==> src/rtl/core_pkg.sv <==
// Shared types and constants for the ID/EX stage: field widths, JALR wait FSM state, control bubble.
// No logic of its own; imported by id_ex_stage and hazard_detect.
package core_pkg;

    localparam int ALU_OP_W   = 4;
    localparam int REG_ADDR_W = 5;

    typedef enum logic {
        IDLE = 1'b0,
        JW1  = 1'b1
    } jw_state_t;

    typedef struct packed {
        logic valid;
        logic reg_write;
        logic mem_read;
        logic mem_write;
    } ctrl_t;

    localparam ctrl_t CTRL_BUBBLE = '0;

endpackage

==> src/rtl/id_ex_stage_hazard_detect.sv <==
// Purpose: combinational load-use and JALR-after-load hazard detection for the ID stage.
// Latency: zero (pure combinational).
// Backpressure: none; consumers gate the result with flush/freeze.
module hazard_detect
    import core_pkg::*;
(
    input  logic                  id_valid,
    input  logic [REG_ADDR_W-1:0] id_rs1,
    input  logic [REG_ADDR_W-1:0] id_rs2,
    input  logic                  id_use_rs1,
    input  logic                  id_use_rs2,
    input  logic                  id_mem_write,
    input  logic                  id_is_jalr,
    input  logic [REG_ADDR_W-1:0] ex_rd,
    input  logic                  ex_mem_read,
    input  logic [REG_ADDR_W-1:0] mem_rd,
    input  logic                  mem_mem_read,
    output logic                  load_use,
    output logic                  jalr_two,
    output logic                  jalr_hazard
);

    logic rs1_hit;
    logic rs2_hit;
    logic jalr_chk;
    logic jalr_one;

    assign rs1_hit = id_use_rs1 && (id_rs1 == ex_rd);
    // rs2 of a store is served by MEM-stage store-data forwarding
    assign rs2_hit = id_use_rs2 && (id_rs2 == ex_rd) && !id_mem_write;

    assign load_use = id_valid && ex_mem_read && (ex_rd != '0) && (rs1_hit || rs2_hit);

    assign jalr_chk    = id_valid && id_is_jalr && (id_rs1 != '0);
    assign jalr_two    = jalr_chk && ex_mem_read  && (id_rs1 == ex_rd);
    assign jalr_one    = jalr_chk && mem_mem_read && (id_rs1 == mem_rd);
    assign jalr_hazard = jalr_two || jalr_one;

endmodule

==> src/rtl/id_ex_stage.sv <==
// Purpose: ID/EX pipeline register with load-use / JALR hazard bubbles; optional ID_EX_HAZARD_STAT_EN counters.
// Latency: one cycle ID -> ID_EX_*; stall_o is combinational in the ID cycle.
// Backpressure: stall_o holds IF/ID; ext_stall_i freezes this stage; flush_i overrides both.
module id_ex_stage
    import core_pkg::*;
#(
    parameter int DATA_W = 32,
    parameter int PC_W   = 32
) (
    input  logic                  cpu_clk,
    input  logic                  cpu_rst_n,
    input  logic                  id_valid,
    input  logic [PC_W-1:0]       id_pc,
    input  logic [REG_ADDR_W-1:0] id_rs1,
    input  logic [REG_ADDR_W-1:0] id_rs2,
    input  logic [REG_ADDR_W-1:0] id_rd,
    input  logic                  id_use_rs1,
    input  logic                  id_use_rs2,
    input  logic [DATA_W-1:0]     id_rd1,
    input  logic [DATA_W-1:0]     id_rd2,
    input  logic [DATA_W-1:0]     id_imm,
    input  logic [ALU_OP_W-1:0]   id_alu_op,
    input  logic                  id_reg_write,
    input  logic                  id_mem_read,
    input  logic                  id_mem_write,
    input  logic                  id_is_jalr,
    input  logic [REG_ADDR_W-1:0] EX_MEM_RD,
    input  logic                  EX_MEM_MEM_READ,
    input  logic                  flush_i,
    input  logic                  ext_stall_i,
    output logic                  stall_o,
    output logic                  ID_EX_VALID,
    output logic [PC_W-1:0]       ID_EX_PC,
    output logic [REG_ADDR_W-1:0] ID_EX_RS1_ADDR,
    output logic [REG_ADDR_W-1:0] ID_EX_RS2_ADDR,
    output logic [REG_ADDR_W-1:0] ID_EX_RD,
    output logic [DATA_W-1:0]     ID_EX_RD1,
    output logic [DATA_W-1:0]     ID_EX_RD2,
    output logic [DATA_W-1:0]     ID_EX_IMM,
    output logic [ALU_OP_W-1:0]   ID_EX_ALU_OP,
    output logic                  ID_EX_REG_WRITE,
    output logic                  ID_EX_MEM_READ,
    output logic                  ID_EX_MEM_WRITE
`ifdef ID_EX_HAZARD_STAT_EN
    ,
    output logic [31:0]           stat_lu_cnt,
    output logic [31:0]           stat_jalr_cnt,
    output logic [31:0]           stat_flush_cnt
`endif
);

    ctrl_t                 ctrl_q;
    logic [PC_W-1:0]       pc_q;
    logic [REG_ADDR_W-1:0] rs1_q, rs2_q, rd_q;
    logic [DATA_W-1:0]     rd1_q, rd2_q, imm_q;
    logic [ALU_OP_W-1:0]   alu_op_q;
    jw_state_t             state_q, state_d;

    logic load_use, jalr_two, jalr_hazard;
    logic load_bubble;
    logic advance;

    hazard_detect u_hazard_detect (
        .id_valid     (id_valid),
        .id_rs1       (id_rs1),
        .id_rs2       (id_rs2),
        .id_use_rs1   (id_use_rs1),
        .id_use_rs2   (id_use_rs2),
        .id_mem_write (id_mem_write),
        .id_is_jalr   (id_is_jalr),
        .ex_rd        (rd_q),
        .ex_mem_read  (ctrl_q.mem_read),
        .mem_rd       (EX_MEM_RD),
        .mem_mem_read (EX_MEM_MEM_READ),
        .load_use     (load_use),
        .jalr_two     (jalr_two),
        .jalr_hazard  (jalr_hazard)
    );

    assign stall_o     = !flush_i && (load_use || jalr_hazard || (state_q == JW1));
    assign advance     = !flush_i && !ext_stall_i;
    assign load_bubble = flush_i || (!ext_stall_i && stall_o);

    always_ff @(posedge cpu_clk or negedge cpu_rst_n) begin
        if (!cpu_rst_n) begin
            ctrl_q   <= CTRL_BUBBLE;
            pc_q     <= '0;
            rs1_q    <= '0;
            rs2_q    <= '0;
            rd_q     <= '0;
            rd1_q    <= '0;
            rd2_q    <= '0;
            imm_q    <= '0;
            alu_op_q <= '0;
        end else if (load_bubble) begin
            ctrl_q   <= CTRL_BUBBLE;
            pc_q     <= '0;
            rs1_q    <= '0;
            rs2_q    <= '0;
            rd_q     <= '0;
            rd1_q    <= '0;
            rd2_q    <= '0;
            imm_q    <= '0;
            alu_op_q <= '0;
        end else if (!ext_stall_i) begin
            // an invalid slot still carries its fields but never writes or touches memory
            ctrl_q   <= id_valid ? ctrl_t'{1'b1, id_reg_write, id_mem_read, id_mem_write} : CTRL_BUBBLE;
            pc_q     <= id_pc;
            rs1_q    <= id_rs1;
            rs2_q    <= id_rs2;
            rd_q     <= id_rd;
            rd1_q    <= id_rd1;
            rd2_q    <= id_rd2;
            imm_q    <= id_imm;
            alu_op_q <= id_alu_op;
        end
    end

    always_ff @(posedge cpu_clk or negedge cpu_rst_n) begin
        if (!cpu_rst_n) state_q <= IDLE;
        else            state_q <= state_d;
    end

    always_comb begin
        state_d = state_q;
        if (flush_i) begin
            state_d = IDLE;
        end else if (advance) begin
            case (state_q)
                IDLE:    if (jalr_two) state_d = JW1;
                JW1:     state_d = IDLE;
                default: state_d = IDLE;
            endcase
        end
    end

    assign ID_EX_VALID     = ctrl_q.valid;
    assign ID_EX_REG_WRITE = ctrl_q.reg_write;
    assign ID_EX_MEM_READ  = ctrl_q.mem_read;
    assign ID_EX_MEM_WRITE = ctrl_q.mem_write;
    assign ID_EX_PC        = pc_q;
    assign ID_EX_RS1_ADDR  = rs1_q;
    assign ID_EX_RS2_ADDR  = rs2_q;
    assign ID_EX_RD        = rd_q;
    assign ID_EX_RD1       = rd1_q;
    assign ID_EX_RD2       = rd2_q;
    assign ID_EX_IMM       = imm_q;
    assign ID_EX_ALU_OP    = alu_op_q;

`ifdef ID_EX_HAZARD_STAT_EN
    logic [31:0] lu_cnt_q, jalr_cnt_q, flush_cnt_q;

    always_ff @(posedge cpu_clk or negedge cpu_rst_n) begin
        if (!cpu_rst_n) begin
            lu_cnt_q    <= '0;
            jalr_cnt_q  <= '0;
            flush_cnt_q <= '0;
        end else if (!ext_stall_i) begin
            if (!flush_i && load_use && (lu_cnt_q != '1))
                lu_cnt_q <= lu_cnt_q + 32'd1;
            if (!flush_i && (jalr_hazard || (state_q == JW1)) && (jalr_cnt_q != '1))
                jalr_cnt_q <= jalr_cnt_q + 32'd1;
            if (flush_i && (flush_cnt_q != '1))
                flush_cnt_q <= flush_cnt_q + 32'd1;
        end
    end

    assign stat_lu_cnt    = lu_cnt_q;
    assign stat_jalr_cnt  = jalr_cnt_q;
    assign stat_flush_cnt = flush_cnt_q;
`endif

endmodule

==> config.mk <==
export PLATFORM = ihp-sg13g2
export DESIGN_NAME = id_ex_stage
export DESIGN_NICKNAME = d
export VERILOG_FILES = /design/src/rtl/core_pkg.sv /design/src/rtl/id_ex_stage_hazard_detect.sv /design/src/rtl/id_ex_stage.sv
export SDC_FILE = /design/constraint.sdc
export NUM_CORES = 1
export LEC_CHECK = 0
export BUFFER_PORTS_ARGS = -buffer_cell sg13g2_buf_2
export CAP_MARGIN = 20
export CORE_MARGIN = 25
export CORE_UTILIZATION = 45
export CTS_BUF_LIST = sg13g2_buf_8
export CTS_CLUSTER_SIZE = 6
export DETAILED_ROUTE_END_ITERATION = 16
export PLACE_DENSITY_LB_ADDON = 0.3
export SLEW_MARGIN = 20
export SYNTH_ARGS = -nofsm -noshare
export SYNTH_HDL_FRONTEND = slang
export SYNTH_SLANG_ARGS = --single-unit
==> constraint.sdc <==
create_clock -name cpu_clk -period 1.35 [get_ports cpu_clk]
set_input_delay 0.135 -clock cpu_clk [delete_from_list [all_inputs] [get_ports cpu_clk]]
set_output_delay 0.135 -clock cpu_clk [all_outputs]
set_load 0.005 [all_outputs]
==> flow_metrics.env, run 1 <==
export IMPL_worstMarginPinSlew_ps=291
export IMPL_post_synth_top_area_cell="sg13g2_dfrbpq_1"
export IMPL_final_layout_size_suffix_gt1_share_pct=36.2
export IMPL_violations="fanout limit, setup timing"
export IMPL_groute_usage_overall_pct=9.13
export IMPL_post_layout_nonfiller_instances=1172
export IMPL_post_route_cell_area_sq_um=18300
export IMPL_seqPwrFrac_pct=56.6
export IMPL_xor_xnor_cell_area_share_of_the_yosys_netlist_pct=1.29
export IMPL_cp_end_kind="primary output"
export IMPL_synthesis_yosys_warnings=1
export IMPL_fp_coreArea_sq_um=29300
export IMPL_grt_start_max_net_pins=17
export IMPL_min_tclk_post_route_ps=1580
export IMPL_worst_skew_pair_late_latency_ps=300
export IMPL_power_per_cell_area_nw_per_um2=625
export IMPL_dp_cells=1106
export IMPL_place_congestion=0.593
export IMPL_timing_rr_start="ID_EX_RD[2]"
export IMPL_critical_path_class="reg2out"
export IMPL_crit_path_cell_trace="nor4_2 -> nand2b_1 -> a21o_1 -> a221oi_1 -> buf_2 -> buf_8 -> a21oi_2 -> buf_2"
export IMPL_fanout_violations=1
export IMPL_antenna_left=0
export IMPL_vias_per_cell=5.33
export IMPL_synth_seq_area_share_pct=55.3
export IMPL_achievable_frequency_mhz=632
export IMPL_clkSinkCount=152
export IMPL_crit_top_cell="sg13g2_buf_2"
export IMPL_cts_tree="built"
export IMPL_grt_first_pass_wirelength_mm=50.2
export IMPL_syn_to_final_growth_pct=36.0
export IMPL_fillers=1498
export IMPL_drv_slew=0
export IMPL_detailed_place_hpwl_mm=28.8
export IMPL_postRouteWirelength_mm=35.1
export IMPL_critical_path_slowest_cell="sg13g2_dfrbpq_2"
export IMPL_total_power_mw=11.4
export IMPL_cts_buffers=49
export IMPL_crit_start="ID_EX_RD[2]"
export IMPL_cpLargestDelayFamily="compound AO/OA/AOI/OAI gates"
export IMPL_globalRoute_busiestLayer="Metal2"
export IMPL_cp_num_buf_inv=3
export IMPL_cp_startpoint_kind="flop"
export IMPL_run_status="finished, violations left"
export IMPL_route_detailed_wl_per_inst_um=29.9
export IMPL_slew_headroom_pct=88.4
export IMPL_post_route_drc_count=0
export IMPL_min_path_type="in2reg"
export IMPL_synth_seq_cells=152
export IMPL_yosys_mux_area_fraction_pct=0
export IMPL_dr_total_vias=6251
export IMPL_p_sw_mw=1.86
export IMPL_synth_area_per_cell_sq_um=19.2
export IMPL_grt_setup_unrepaired="true"
export IMPL_period_share_pct=117
export IMPL_placed_cell_area_sq_um=16800
export IMPL_placement_rows=45
export IMPL_die_area_sq_um=49700
export IMPL_max_cap_viol_count=0
export IMPL_finalSetupViolations=147
export IMPL_vdd_ir_drop_max_mv=11.5
export IMPL_post_synth_main_area_contributors="sg13g2_dfrbpq_1 (55%), sg13g2_and2_1 (20%), sg13g2_a21o_1 (14%), sg13g2_buf_16 (3.0%), sg13g2_buf_1 (1.8%)"
export IMPL_total_overflow_reported_by_the_global_router=0
export IMPL_die_x_um=223
export IMPL_htreeDepth=5
export IMPL_simple_gate_share_of_the_synthesized_area_pct=22.3
export IMPL_placement_io_buffers=315
export IMPL_num_nets_final=1330
export IMPL_initial_core_util_pct=45.9
export IMPL_hp_start="ext_stall_i"
export IMPL_die_h_um=223
export IMPL_total_leakage_power_nw=832
export IMPL_clkSlewWorstSetupHoldPaths_ps=30
export IMPL_worst_endpoint_required_ps=1220
export IMPL_global_route_usage_metal4_pct=0.0716
export IMPL_first_pass_iters=4
export IMPL_synth_compound_area_share_pct=14.7
export IMPL_core_utilization_of_the_finished_layout_pct=62.5
export IMPL_cts_root_buffer_cell="sg13g2_buf_8"
export IMPL_delay_contributed_by_the_slowest_stage_of_the_critical_path_ps=220
export IMPL_yosysTopAreaCellShare_pct=55.3
export IMPL_pin_count=316
export IMPL_power_share_clock_pct=35.4
export IMPL_synth_area_sq_um=13500
export IMPL_taps=0
export IMPL_fin_ws_ps=-233
export IMPL_synth_net_count=864
export IMPL_switching_share_pct=16.3
export IMPL_grt_util_metal3_pct=16.0
export IMPL_yosys_cell_types_count=23
export IMPL_antenna_found_initial=0
export IMPL_synth_comb_area_leader="simple AND/OR/NAND/NOR gates"
export IMPL_global_route_usage_metal2_pct=20.9
export IMPL_arrival_ps=1450
export IMPL_power_report_internal_total_mw=9.57
export IMPL_ctsLongestPathBuffers=3
export IMPL_drt_iter0_markers=234
export IMPL_synthCells=700
export IMPL_diodes=0
export IMPL_finClkSkew_ps=4.02
export IMPL_power_combinational_fraction_pct=8.0
export IMPL_grt_pass1_vias=6858
export IMPL_path_max_fanout=5
export IMPL_timing_hold_violations_final=0
[routing by layer]
metal / share of wire, % / routed length (um) / up-vias
Metal5: 0.026 / 9 / -
Metal4: 0.67 / 235 / 2
Metal3: 49 / 17100 / 46
Metal2: 51 / 17700 / 2861
Metal1: - / - / 3342
[metrics by stage]
step	TNS (ps)	hold WS (ps)	worst slack, ps
6_report	-14640	36.6	-233
3_5_place_dp	-16020	279	-157
5_1_grt	-29840	36.9	-349
3_3_place_gp	-14470	277	-143
2_1_floorplan	0	188	82.7
4_1_cts	-13480	18.8	-245
[cells by family (layout without fill, tap and decap cells)]
group / after synthesis / after routing
XOR/XNOR: 12 / 12
buffers and inverters: 54 / 526
AND/OR/NAND/NOR: 326 / 326
flip-flops: 152 / 152
AO/OA/AOI/OAI: 156 / 156
[what timing repair did]
action | CTS | global route
resized for setup | 11 | 16
pin swaps | 4 | 1
hold buffers | 1 | 0
hold endpoints to repair | 1 | 0
cloned | 0 | 0
endpoints found under the setup margin | 151 | 152
setup buffers | 7 | 2
[area by class of cell]
type	instances	area [sq um]	share of cell area [%]
flip-flops and latches	152	7450	40.7
multi-input cells	494	5160	28.2
repair buffers	466	4480	24.5
clock buffers	49	1160	6.31
clock inverters	8	43.5	0.238
inverters	3	16.3	0.0892
[cells in the final DEF (no fill, tap or decap), types with 2 or more instances in the layout]
cell / instances
sg13g2_nand2_1: 2
sg13g2_nor4_2: 2
sg13g2_a21oi_2: 2
sg13g2_buf_1: 97
sg13g2_a21o_1: 152
sg13g2_and2_1: 301
sg13g2_nor2_1: 2
sg13g2_nor4_1: 3
sg13g2_xor2_1: 7
sg13g2_nand2b_1: 2
sg13g2_nor2b_1: 7
sg13g2_buf_4: 5
sg13g2_buf_2: 339
sg13g2_dfrbpq_2: 2
sg13g2_buf_16: 2
sg13g2_inv_1: 11
sg13g2_and4_1: 2
sg13g2_buf_8: 71
sg13g2_dfrbpq_1: 150
sg13g2_xnor2_1: 5
[sequential cells by signal (all words and copies together) (netlist names)]
name,flops
ID_EX_VALID,1
ID_EX_REG_WRITE,1
ID_EX_RD,5
state_q,1
ID_EX_ALU_OP,4
ID_EX_RD1,32
ID_EX_IMM,32
ID_EX_MEM_READ,1
ID_EX_MEM_WRITE,1
ID_EX_RD2,32
ID_EX_RS2_ADDR,5
ID_EX_PC,32
ID_EX_RS1_ADDR,5
[worst reg2reg max path, delay by kind of cell, from the launching register on]
family	cells	stage delay, ps
AND/OR/NAND/NOR	2	240
flip-flops	1	220
buffers and inverters	5	510
AO/OA/AOI/OAI	3	440
[path summary, 6_finish.rpt]
path | to | cells past startpoint | slack [ps]
worst max-delay path | stall_o | 8 | -230
worst max register to register | ID_EX_PC[22] | 10 | -170
worst min-delay path | state_q | 3 | 40
min in group asynchronous | ID_EX_PC[20] | 2 | 170
worst min register to register | state_q | 2 | 320
max in group asynchronous | ID_EX_RD1[4] | 4 | 730
[power groups by stage]
stage	logic (mW)	registers (mW)	clock network (mW)
after floorplan	0.323	6.51	0
after global placement	0.898	6.52	0
after detailed placement	0.910	6.52	0
after CTS	0.920	6.48	4.10
after global routing	0.997	6.49	4.30
final	0.911	6.48	4.05
[cells in the mapped netlist, drive strengths merged]
cell    number
nand3        1
xor2         7
nor2b        7
and4         2
xnor2        5
a21oi        3
buf         51
and3         1
a221oi       1
nand4        1
nor4         5
dfrbpq     152
and2       301
nor2         2
a21o       152
nor3         2
nand2b       2
inv          3
nand2        2
Note: power is estimated with default switching activity, not from simulation.
==> inputs of run 2 (changes only) <==
--- a/config.mk
+++ b/config.mk
@@ -12,7 +12,7 @@
 export CTS_BUF_LIST = sg13g2_buf_8
 export CTS_CLUSTER_SIZE = 6
 export DETAILED_ROUTE_END_ITERATION = 16
-export PLACE_DENSITY_LB_ADDON = 0.3
+export PLACE_DENSITY = 0.78
 export SLEW_MARGIN = 20
 export SYNTH_ARGS = -nofsm -noshare
 export SYNTH_HDL_FRONTEND = slang
==> flow_metrics.env, run 2 (synthesized netlist as in run 1, its figures left out) <==
export IMPL_run_status="finished, violations left"
export IMPL_violations="fanout limit, setup timing"
export IMPL_ctsLongestPathBuffers=3
export IMPL_fanout_violations=1
export IMPL_cts_root_buffer_cell="sg13g2_buf_8"
export IMPL_grt_start_max_net_pins=17
export IMPL_initial_core_util_pct=45.9
export IMPL_postRouteWirelength_mm=35.1
export IMPL_post_route_drc_count=0
export IMPL_taps=0
export IMPL_placement_io_buffers=315
export IMPL_die_h_um=223
export IMPL_htreeDepth=5
export IMPL_detailed_place_hpwl_mm=28.9
export IMPL_min_tclk_post_route_ps=1570
export IMPL_clkSinkCount=152
export IMPL_drt_iter0_markers=260
export IMPL_cp_startpoint_kind="flop"
export IMPL_power_combinational_fraction_pct=8.2
export IMPL_path_max_fanout=5
export IMPL_dr_total_vias=6301
export IMPL_vdd_ir_drop_max_mv=11.7
export IMPL_ff_latch_area_sq_um=7460
export IMPL_clkSlewWorstSetupHoldPaths_ps=30
export IMPL_cts_tree="built"
export IMPL_total_leakage_power_nw=828
export IMPL_fin_ws_ps=-217
export IMPL_finalSetupViolations=87
export IMPL_first_pass_iters=4
export IMPL_die_area_sq_um=49700
export IMPL_critical_path_class="reg2out"
export IMPL_min_delay_worst_endpoint="state_q"
export IMPL_vias_per_cell=5.33
export IMPL_route_detailed_wl_per_inst_um=29.6
export IMPL_whs_path_depth=3
export IMPL_place_congestion=0.586
export IMPL_fillers=1444
export IMPL_final_layout_size_suffix_gt1_share_pct=37.1
export IMPL_syn_to_final_growth_pct=37.7
export IMPL_antenna_left=0
export IMPL_switching_share_pct=16.3
export IMPL_worstMarginPinSlew_ps=235
export IMPL_worst_endpoint_required_ps=1220
export IMPL_pin_count=316
export IMPL_total_overflow_reported_by_the_global_router=0
export IMPL_worst_skew_pair_late_latency_ps=300
export IMPL_ff2ff_path_depth=11
export IMPL_fp_coreArea_sq_um=29300
export IMPL_timing_rr_start="ID_EX_RD[4]"
export IMPL_diodes=0
export IMPL_grt_first_pass_wirelength_mm=51.2
export IMPL_mostFrequentLayoutCell="sg13g2_buf_2"
export IMPL_power_share_clock_pct=35.3
export IMPL_num_nets_final=1341
export IMPL_slew_headroom_pct=90.6
export IMPL_post_route_cell_area_sq_um=18500
export IMPL_seqPwrFrac_pct=56.5
export IMPL_drv_slew=0
export IMPL_period_share_pct=116
export IMPL_antenna_found_initial=0
export IMPL_p_sw_mw=1.87
export IMPL_grt_setup_unrepaired="true"
export IMPL_placed_cell_area_sq_um=16900
export IMPL_r2r_setup_slack_ps=-150
export IMPL_arrival_ps=1430
export IMPL_multiInputGateArea_sq_um=5180
export IMPL_placement_rows=45
export IMPL_min_path_type="in2reg"
export IMPL_power_report_internal_total_mw=9.59
export IMPL_grt_pass1_vias=7043
export IMPL_power_per_cell_area_nw_per_um2=619
export IMPL_finClkSkew_ps=5.49
export IMPL_max_cap_viol_count=0
export IMPL_timing_hold_violations_final=0
export IMPL_reg2reg_to="ID_EX_IMM[13]"
export IMPL_setup_tns_ps=-6000
export IMPL_cts_buffers=49
export IMPL_hp_start="ext_stall_i"
export IMPL_achievable_frequency_mhz=638
export IMPL_cp_end_kind="primary output"
export IMPL_die_x_um=223
export IMPL_most_frequent_cells_in_the_layout="sg13g2_buf_2 (344), sg13g2_and2_1 (301), sg13g2_a21o_1 (152), sg13g2_dfrbpq_1 (147), sg13g2_buf_1 (98)"
export IMPL_groute_usage_overall_pct=9.21
[run 2: cell types whose count changed in the layout (fill, tap and decap cells not counted)]
cell	previous run	this run
sg13g2_buf_1	97	98
sg13g2_buf_16	2	3
sg13g2_buf_2	339	344
sg13g2_buf_4	5	4
sg13g2_buf_8	71	76
sg13g2_dfrbpq_1	150	147
sg13g2_dfrbpq_2	2	5
sg13g2_nand2_1	2	1
sg13g2_nand2_2	0	1
sg13g2_nor4_1	3	2
sg13g2_nor4_2	2	3
[run 2: final cells by class]
class                           instances  area share (%)
Clock buffer                           49            6.24
Clock inverter                          8           0.235
Inverter                                3          0.0881
Multi-Input combinational cell        494            27.9
Sequential cell                       152            40.2
Timing Repair Buffer                  477            25.3
[run 2: worst max-delay path by stage]
stage                               end  slack (ps)  cells past startpoint        start
after floorplan           ID_EX_IMM[10]          80                      8  ID_EX_RD[4]
final                           stall_o        -220                      9  ID_EX_RD[1]
after detailed placement    ID_EX_PC[2]        -460                     11    id_rs1[4]
after global routing            stall_o        -310                      9  ID_EX_RD[4]
after global placement    ID_EX_RD2[14]         -40                      9    id_rs1[4]
after CTS                       stall_o        -230                      9  ID_EX_RD[2]
[run 2: per-layer routing]
| layer | routed length (um) | track usage (%) | part of all wire (%) | vias up |
|---|---|---|---|---|
| Metal1 | - | - | - | 3362 |
| Metal2 | 17200 | 20.9 | 49 | 2893 |
| Metal3 | 17700 | 16.4 | 50 | 46 |
| Metal4 | 195 | 0 | 0.56 | 0 |
| Metal5 | 0 | 0 | 0 | - |
[run 2: power by group through the flow]
| stage | Sequential, mW | Combinational, mW | Clock, mW |
|---|---|---|---|
| 6_report | 6.48 | 0.934 | 4.05 |
| 5_1_grt | 6.49 | 1.02 | 4.31 |
| 4_1_cts | 6.48 | 0.939 | 4.10 |
| 3_5_place_dp | 6.52 | 0.922 | 0 |
| 3_3_place_gp | 6.51 | 0.909 | 0 |
| 2_1_floorplan | 6.51 | 0.323 | 0 |
[run 2: stage by stage]
| stage | hold WS [ps] | instances | setup slack, ps | power [mW] | util (%) |
|---|---|---|---|---|---|
| floorplan | 188 | 700 | 82.7 | 6.84 | - |
| global placement | 273 | 1110 | -40.0 | 7.42 | 57.6 |
| detailed placement | 280 | 1115 | -459 | 7.44 | 57.8 |
| CTS | 15.3 | 1181 | -232 | 11.5 | 62.7 |
| global route | 19.5 | 1183 | -313 | 11.8 | 63.2 |
| finish | 32.2 | 1183 | -217 | 11.5 | 63.2 |
[run 2: timing repair]
| item | 4_1_cts | 5_1_grt |
|---|---|---|
| pin swaps | 10 | 2 |
| endpoints found under the setup margin | 91 | 140 |
| hold buffers | 1 | 0 |
| setup buffers | 9 | 2 |
| resized for setup | 36 | 12 |
| hold endpoints to repair | 1 | 0 |
[run 2: worst max-delay path: stages, from the launching register on]
cell             delay, ps
sg13g2_dfrbpq_2        230
sg13g2_xnor2_1         120
sg13g2_nand4_1         160
sg13g2_nor3_2          100
sg13g2_a221oi_1        120
sg13g2_buf_2           120
sg13g2_buf_8            80
sg13g2_buf_16           70
sg13g2_a21oi_2          50
sg13g2_buf_2            90
==> inputs of run 3 (changes only) <==
--- a/config.mk
+++ b/config.mk
@@ -12,7 +12,7 @@
 export CTS_BUF_LIST = sg13g2_buf_8
 export CTS_CLUSTER_SIZE = 6
 export DETAILED_ROUTE_END_ITERATION = 16
-export PLACE_DENSITY = 0.78
+export PLACE_DENSITY = 0.75
 export SLEW_MARGIN = 20
 export SYNTH_ARGS = -nofsm -noshare
 export SYNTH_HDL_FRONTEND = slang
==> constraint.sdc (replaced) <==
create_clock -name cpu_clk -period 1.77 [get_ports cpu_clk]
set_input_delay 0.177 -clock cpu_clk [delete_from_list [all_inputs] [get_ports cpu_clk]]
set_output_delay 0.177 -clock cpu_clk [all_outputs]
set_load 0.005 [all_outputs]
==> flow_metrics.env, run 3 (synthesized netlist as in run 1, its figures left out) <==
export IMPL_power_combinational_fraction_pct=7.6
export IMPL_cp_num_buf_inv=3
export IMPL_detailed_place_hpwl_mm=28.4
export IMPL_min_tclk_post_route_ps=1660
export IMPL_cp_end_kind="primary output"
export IMPL_worstMarginPinSlew_ps=246
export IMPL_grt_start_max_net_pins=17
export IMPL_final_layout_size_suffix_gt1_share_pct=34.4
export IMPL_syn_to_final_growth_pct=31.0
export IMPL_groute_usage_overall_pct=9.06
export IMPL_dp_cells=1078
export IMPL_fillers=1521
export IMPL_grt_first_pass_wirelength_mm=50.1
export IMPL_post_route_cell_area_sq_um=17600
export IMPL_dr_total_vias=6208
export IMPL_power_share_clock_pct=35.6
export IMPL_path_max_fanout=6
export IMPL_finalSetupViolations=0
export IMPL_post_route_drc_count=0
export IMPL_num_nets_final=1296
export IMPL_clkSlewWorstSetupHoldPaths_ps=30
export IMPL_seqPwrFrac_pct=56.8
export IMPL_route_detailed_wl_per_inst_um=30.3
export IMPL_grt_pass1_vias=6923
export IMPL_placement_io_buffers=315
export IMPL_clkSinkCount=152
export IMPL_cp_startpoint_kind="flop"
export IMPL_first_pass_iters=4
export IMPL_worst_endpoint_required_ps=1590
export IMPL_power_per_cell_area_nw_per_um2=494
export IMPL_pre_cts_slack_ps=162
export IMPL_period_share_pct=93.5
export IMPL_initial_core_util_pct=45.9
export IMPL_violations="fanout limit"
export IMPL_placed_cell_area_sq_um=16400
export IMPL_htreeDepth=5
export IMPL_taps=0
export IMPL_min_path_type="in2reg"
export IMPL_critical_path_class="reg2out"
export IMPL_most_frequent_cells_in_the_layout="sg13g2_buf_2 (327), sg13g2_and2_1 (301), sg13g2_a21o_1 (152), sg13g2_dfrbpq_1 (147), sg13g2_buf_1 (99)"
export IMPL_timing_hold_violations_final=0
export IMPL_critical_path_slowest_cell="sg13g2_dfrbpq_2"
export IMPL_placement_rows=45
export IMPL_run_status="finished, violations left"
export IMPL_switching_share_pct=16.4
export IMPL_finClkSkew_ps=7.16
export IMPL_core_utilization_of_the_finished_layout_pct=60.1
export IMPL_cts_buffers=49
export IMPL_delay_contributed_by_the_slowest_stage_of_the_critical_path_ps=220
export IMPL_place_congestion=0.580
export IMPL_total_overflow_reported_by_the_global_router=0
export IMPL_slew_headroom_pct=90.2
export IMPL_arrival_ps=1480
export IMPL_mostFrequentLayoutCell="sg13g2_buf_2"
export IMPL_die_x_um=223
export IMPL_antenna_found_initial=0
export IMPL_p_sw_mw=1.43
export IMPL_pin_count=316
export IMPL_cpLargestDelayFamily="compound AO/OA/AOI/OAI gates"
export IMPL_vdd_ir_drop_max_mv=4.96
export IMPL_max_cap_viol_count=0
export IMPL_fp_coreArea_sq_um=29300
export IMPL_power_report_internal_total_mw=7.28
export IMPL_total_leakage_power_nw=862
export IMPL_ctsLongestPathBuffers=3
export IMPL_cts_root_buffer_cell="sg13g2_buf_8"
export IMPL_crit_top_cell="sg13g2_buf_2"
export IMPL_fanout_violations=1
export IMPL_post_layout_nonfiller_instances=1138
export IMPL_achievable_frequency_mhz=604
export IMPL_crit_path_cell_trace="nor4_2 -> nand2b_1 -> a21o_1 -> a221oi_1 -> buf_4 -> buf_2 -> a21oi_2 -> buf_2"
export IMPL_drv_slew=0
export IMPL_worst_skew_pair_late_latency_ps=300
export IMPL_diodes=0
export IMPL_cts_tree="built"
export IMPL_drt_iter0_markers=233
export IMPL_fin_ws_ps=115
export IMPL_postRouteWirelength_mm=34.5
export IMPL_antenna_left=0
export IMPL_die_area_sq_um=49700
export IMPL_vias_per_cell=5.46
export IMPL_die_h_um=223
export IMPL_cts_hold_fix_buffers=0
-- run 3: cell count changes in the layout (fill, tap and decap cells not counted), sizes merged --
cell,delta
dlygate4sd3,-1
buf,-44
-- run 3: worst paths after layout --
check	from	endpoint	slack, ps	cells past startpoint
setup / recovery	ID_EX_RD[2]	stall_o	110	8
hold / removal	flush_i	state_q	30	2
setup reg to reg	ID_EX_RD[2]	ID_EX_RD2[12]	130	9
hold reg to reg	state_q	state_q	320	2
max in group asynchronous	cpu_rst_n	ID_EX_RS1_ADDR[2]	1020	4
min in group asynchronous	cpu_rst_n	ID_EX_IMM[20]	140	1
-- run 3: through the flow --
stage	power (mW)	hold WS, ps	setup TNS, ps
floorplan	5.21	230	0
global placement	5.63	309	0
detailed placement	5.64	316	0
CTS	8.74	6.00	0
global route	8.97	4.42	-6.67
finish	8.71	28.6	0
-- run 3: what timing repair did --
item,4_1_cts,5_1_grt
pin swaps,0,3
resized for setup,1,8
hold endpoints to repair,0,0
setup endpoints to repair,1,53
cloned,0,0
setup buffers,1,2
-- run 3: layout make-up --
cell class	count	area (sq um)	area share, %
flip-flops and latches	152	7460	42.3
multi-input cells	494	5160	29.3
repair buffers	432	3790	21.5
clock buffers	49	1160	6.56
clock inverters	8	43.5	0.247
inverters	3	16.3	0.0927
-- run 3: power groups by stage --
stage                     Clock, mW  Combinational (mW)  Sequential, mW
after global placement            0               0.657            4.97
final                          3.10               0.664            4.94
after detailed placement          0               0.668            4.97
after CTS                      3.13               0.670            4.94
after global routing           3.29               0.728            4.96
after floorplan                   0               0.246            4.97
-- run 3: worst register-to-register path, stage by stage (launching register included) --
cell             delay, ps
sg13g2_dfrbpq_2        220
sg13g2_nor4_2          140
sg13g2_nand2b_1        110
sg13g2_a21o_1          130
sg13g2_a221oi_1        200
sg13g2_buf_4           160
sg13g2_buf_2           130
sg13g2_buf_2           150
sg13g2_buf_1           150
sg13g2_a21o_1          130
-- run 3: metal layers --
layer | routed length [um] | vias to the layer above | track usage (%)
Metal1 | - | 3277 | -
Metal2 | 17000 | 2858 | 20.6
Metal3 | 17000 | 67 | 16.0
Metal4 | 479 | 6 | 0.161
Metal5 | 23 | - | 0
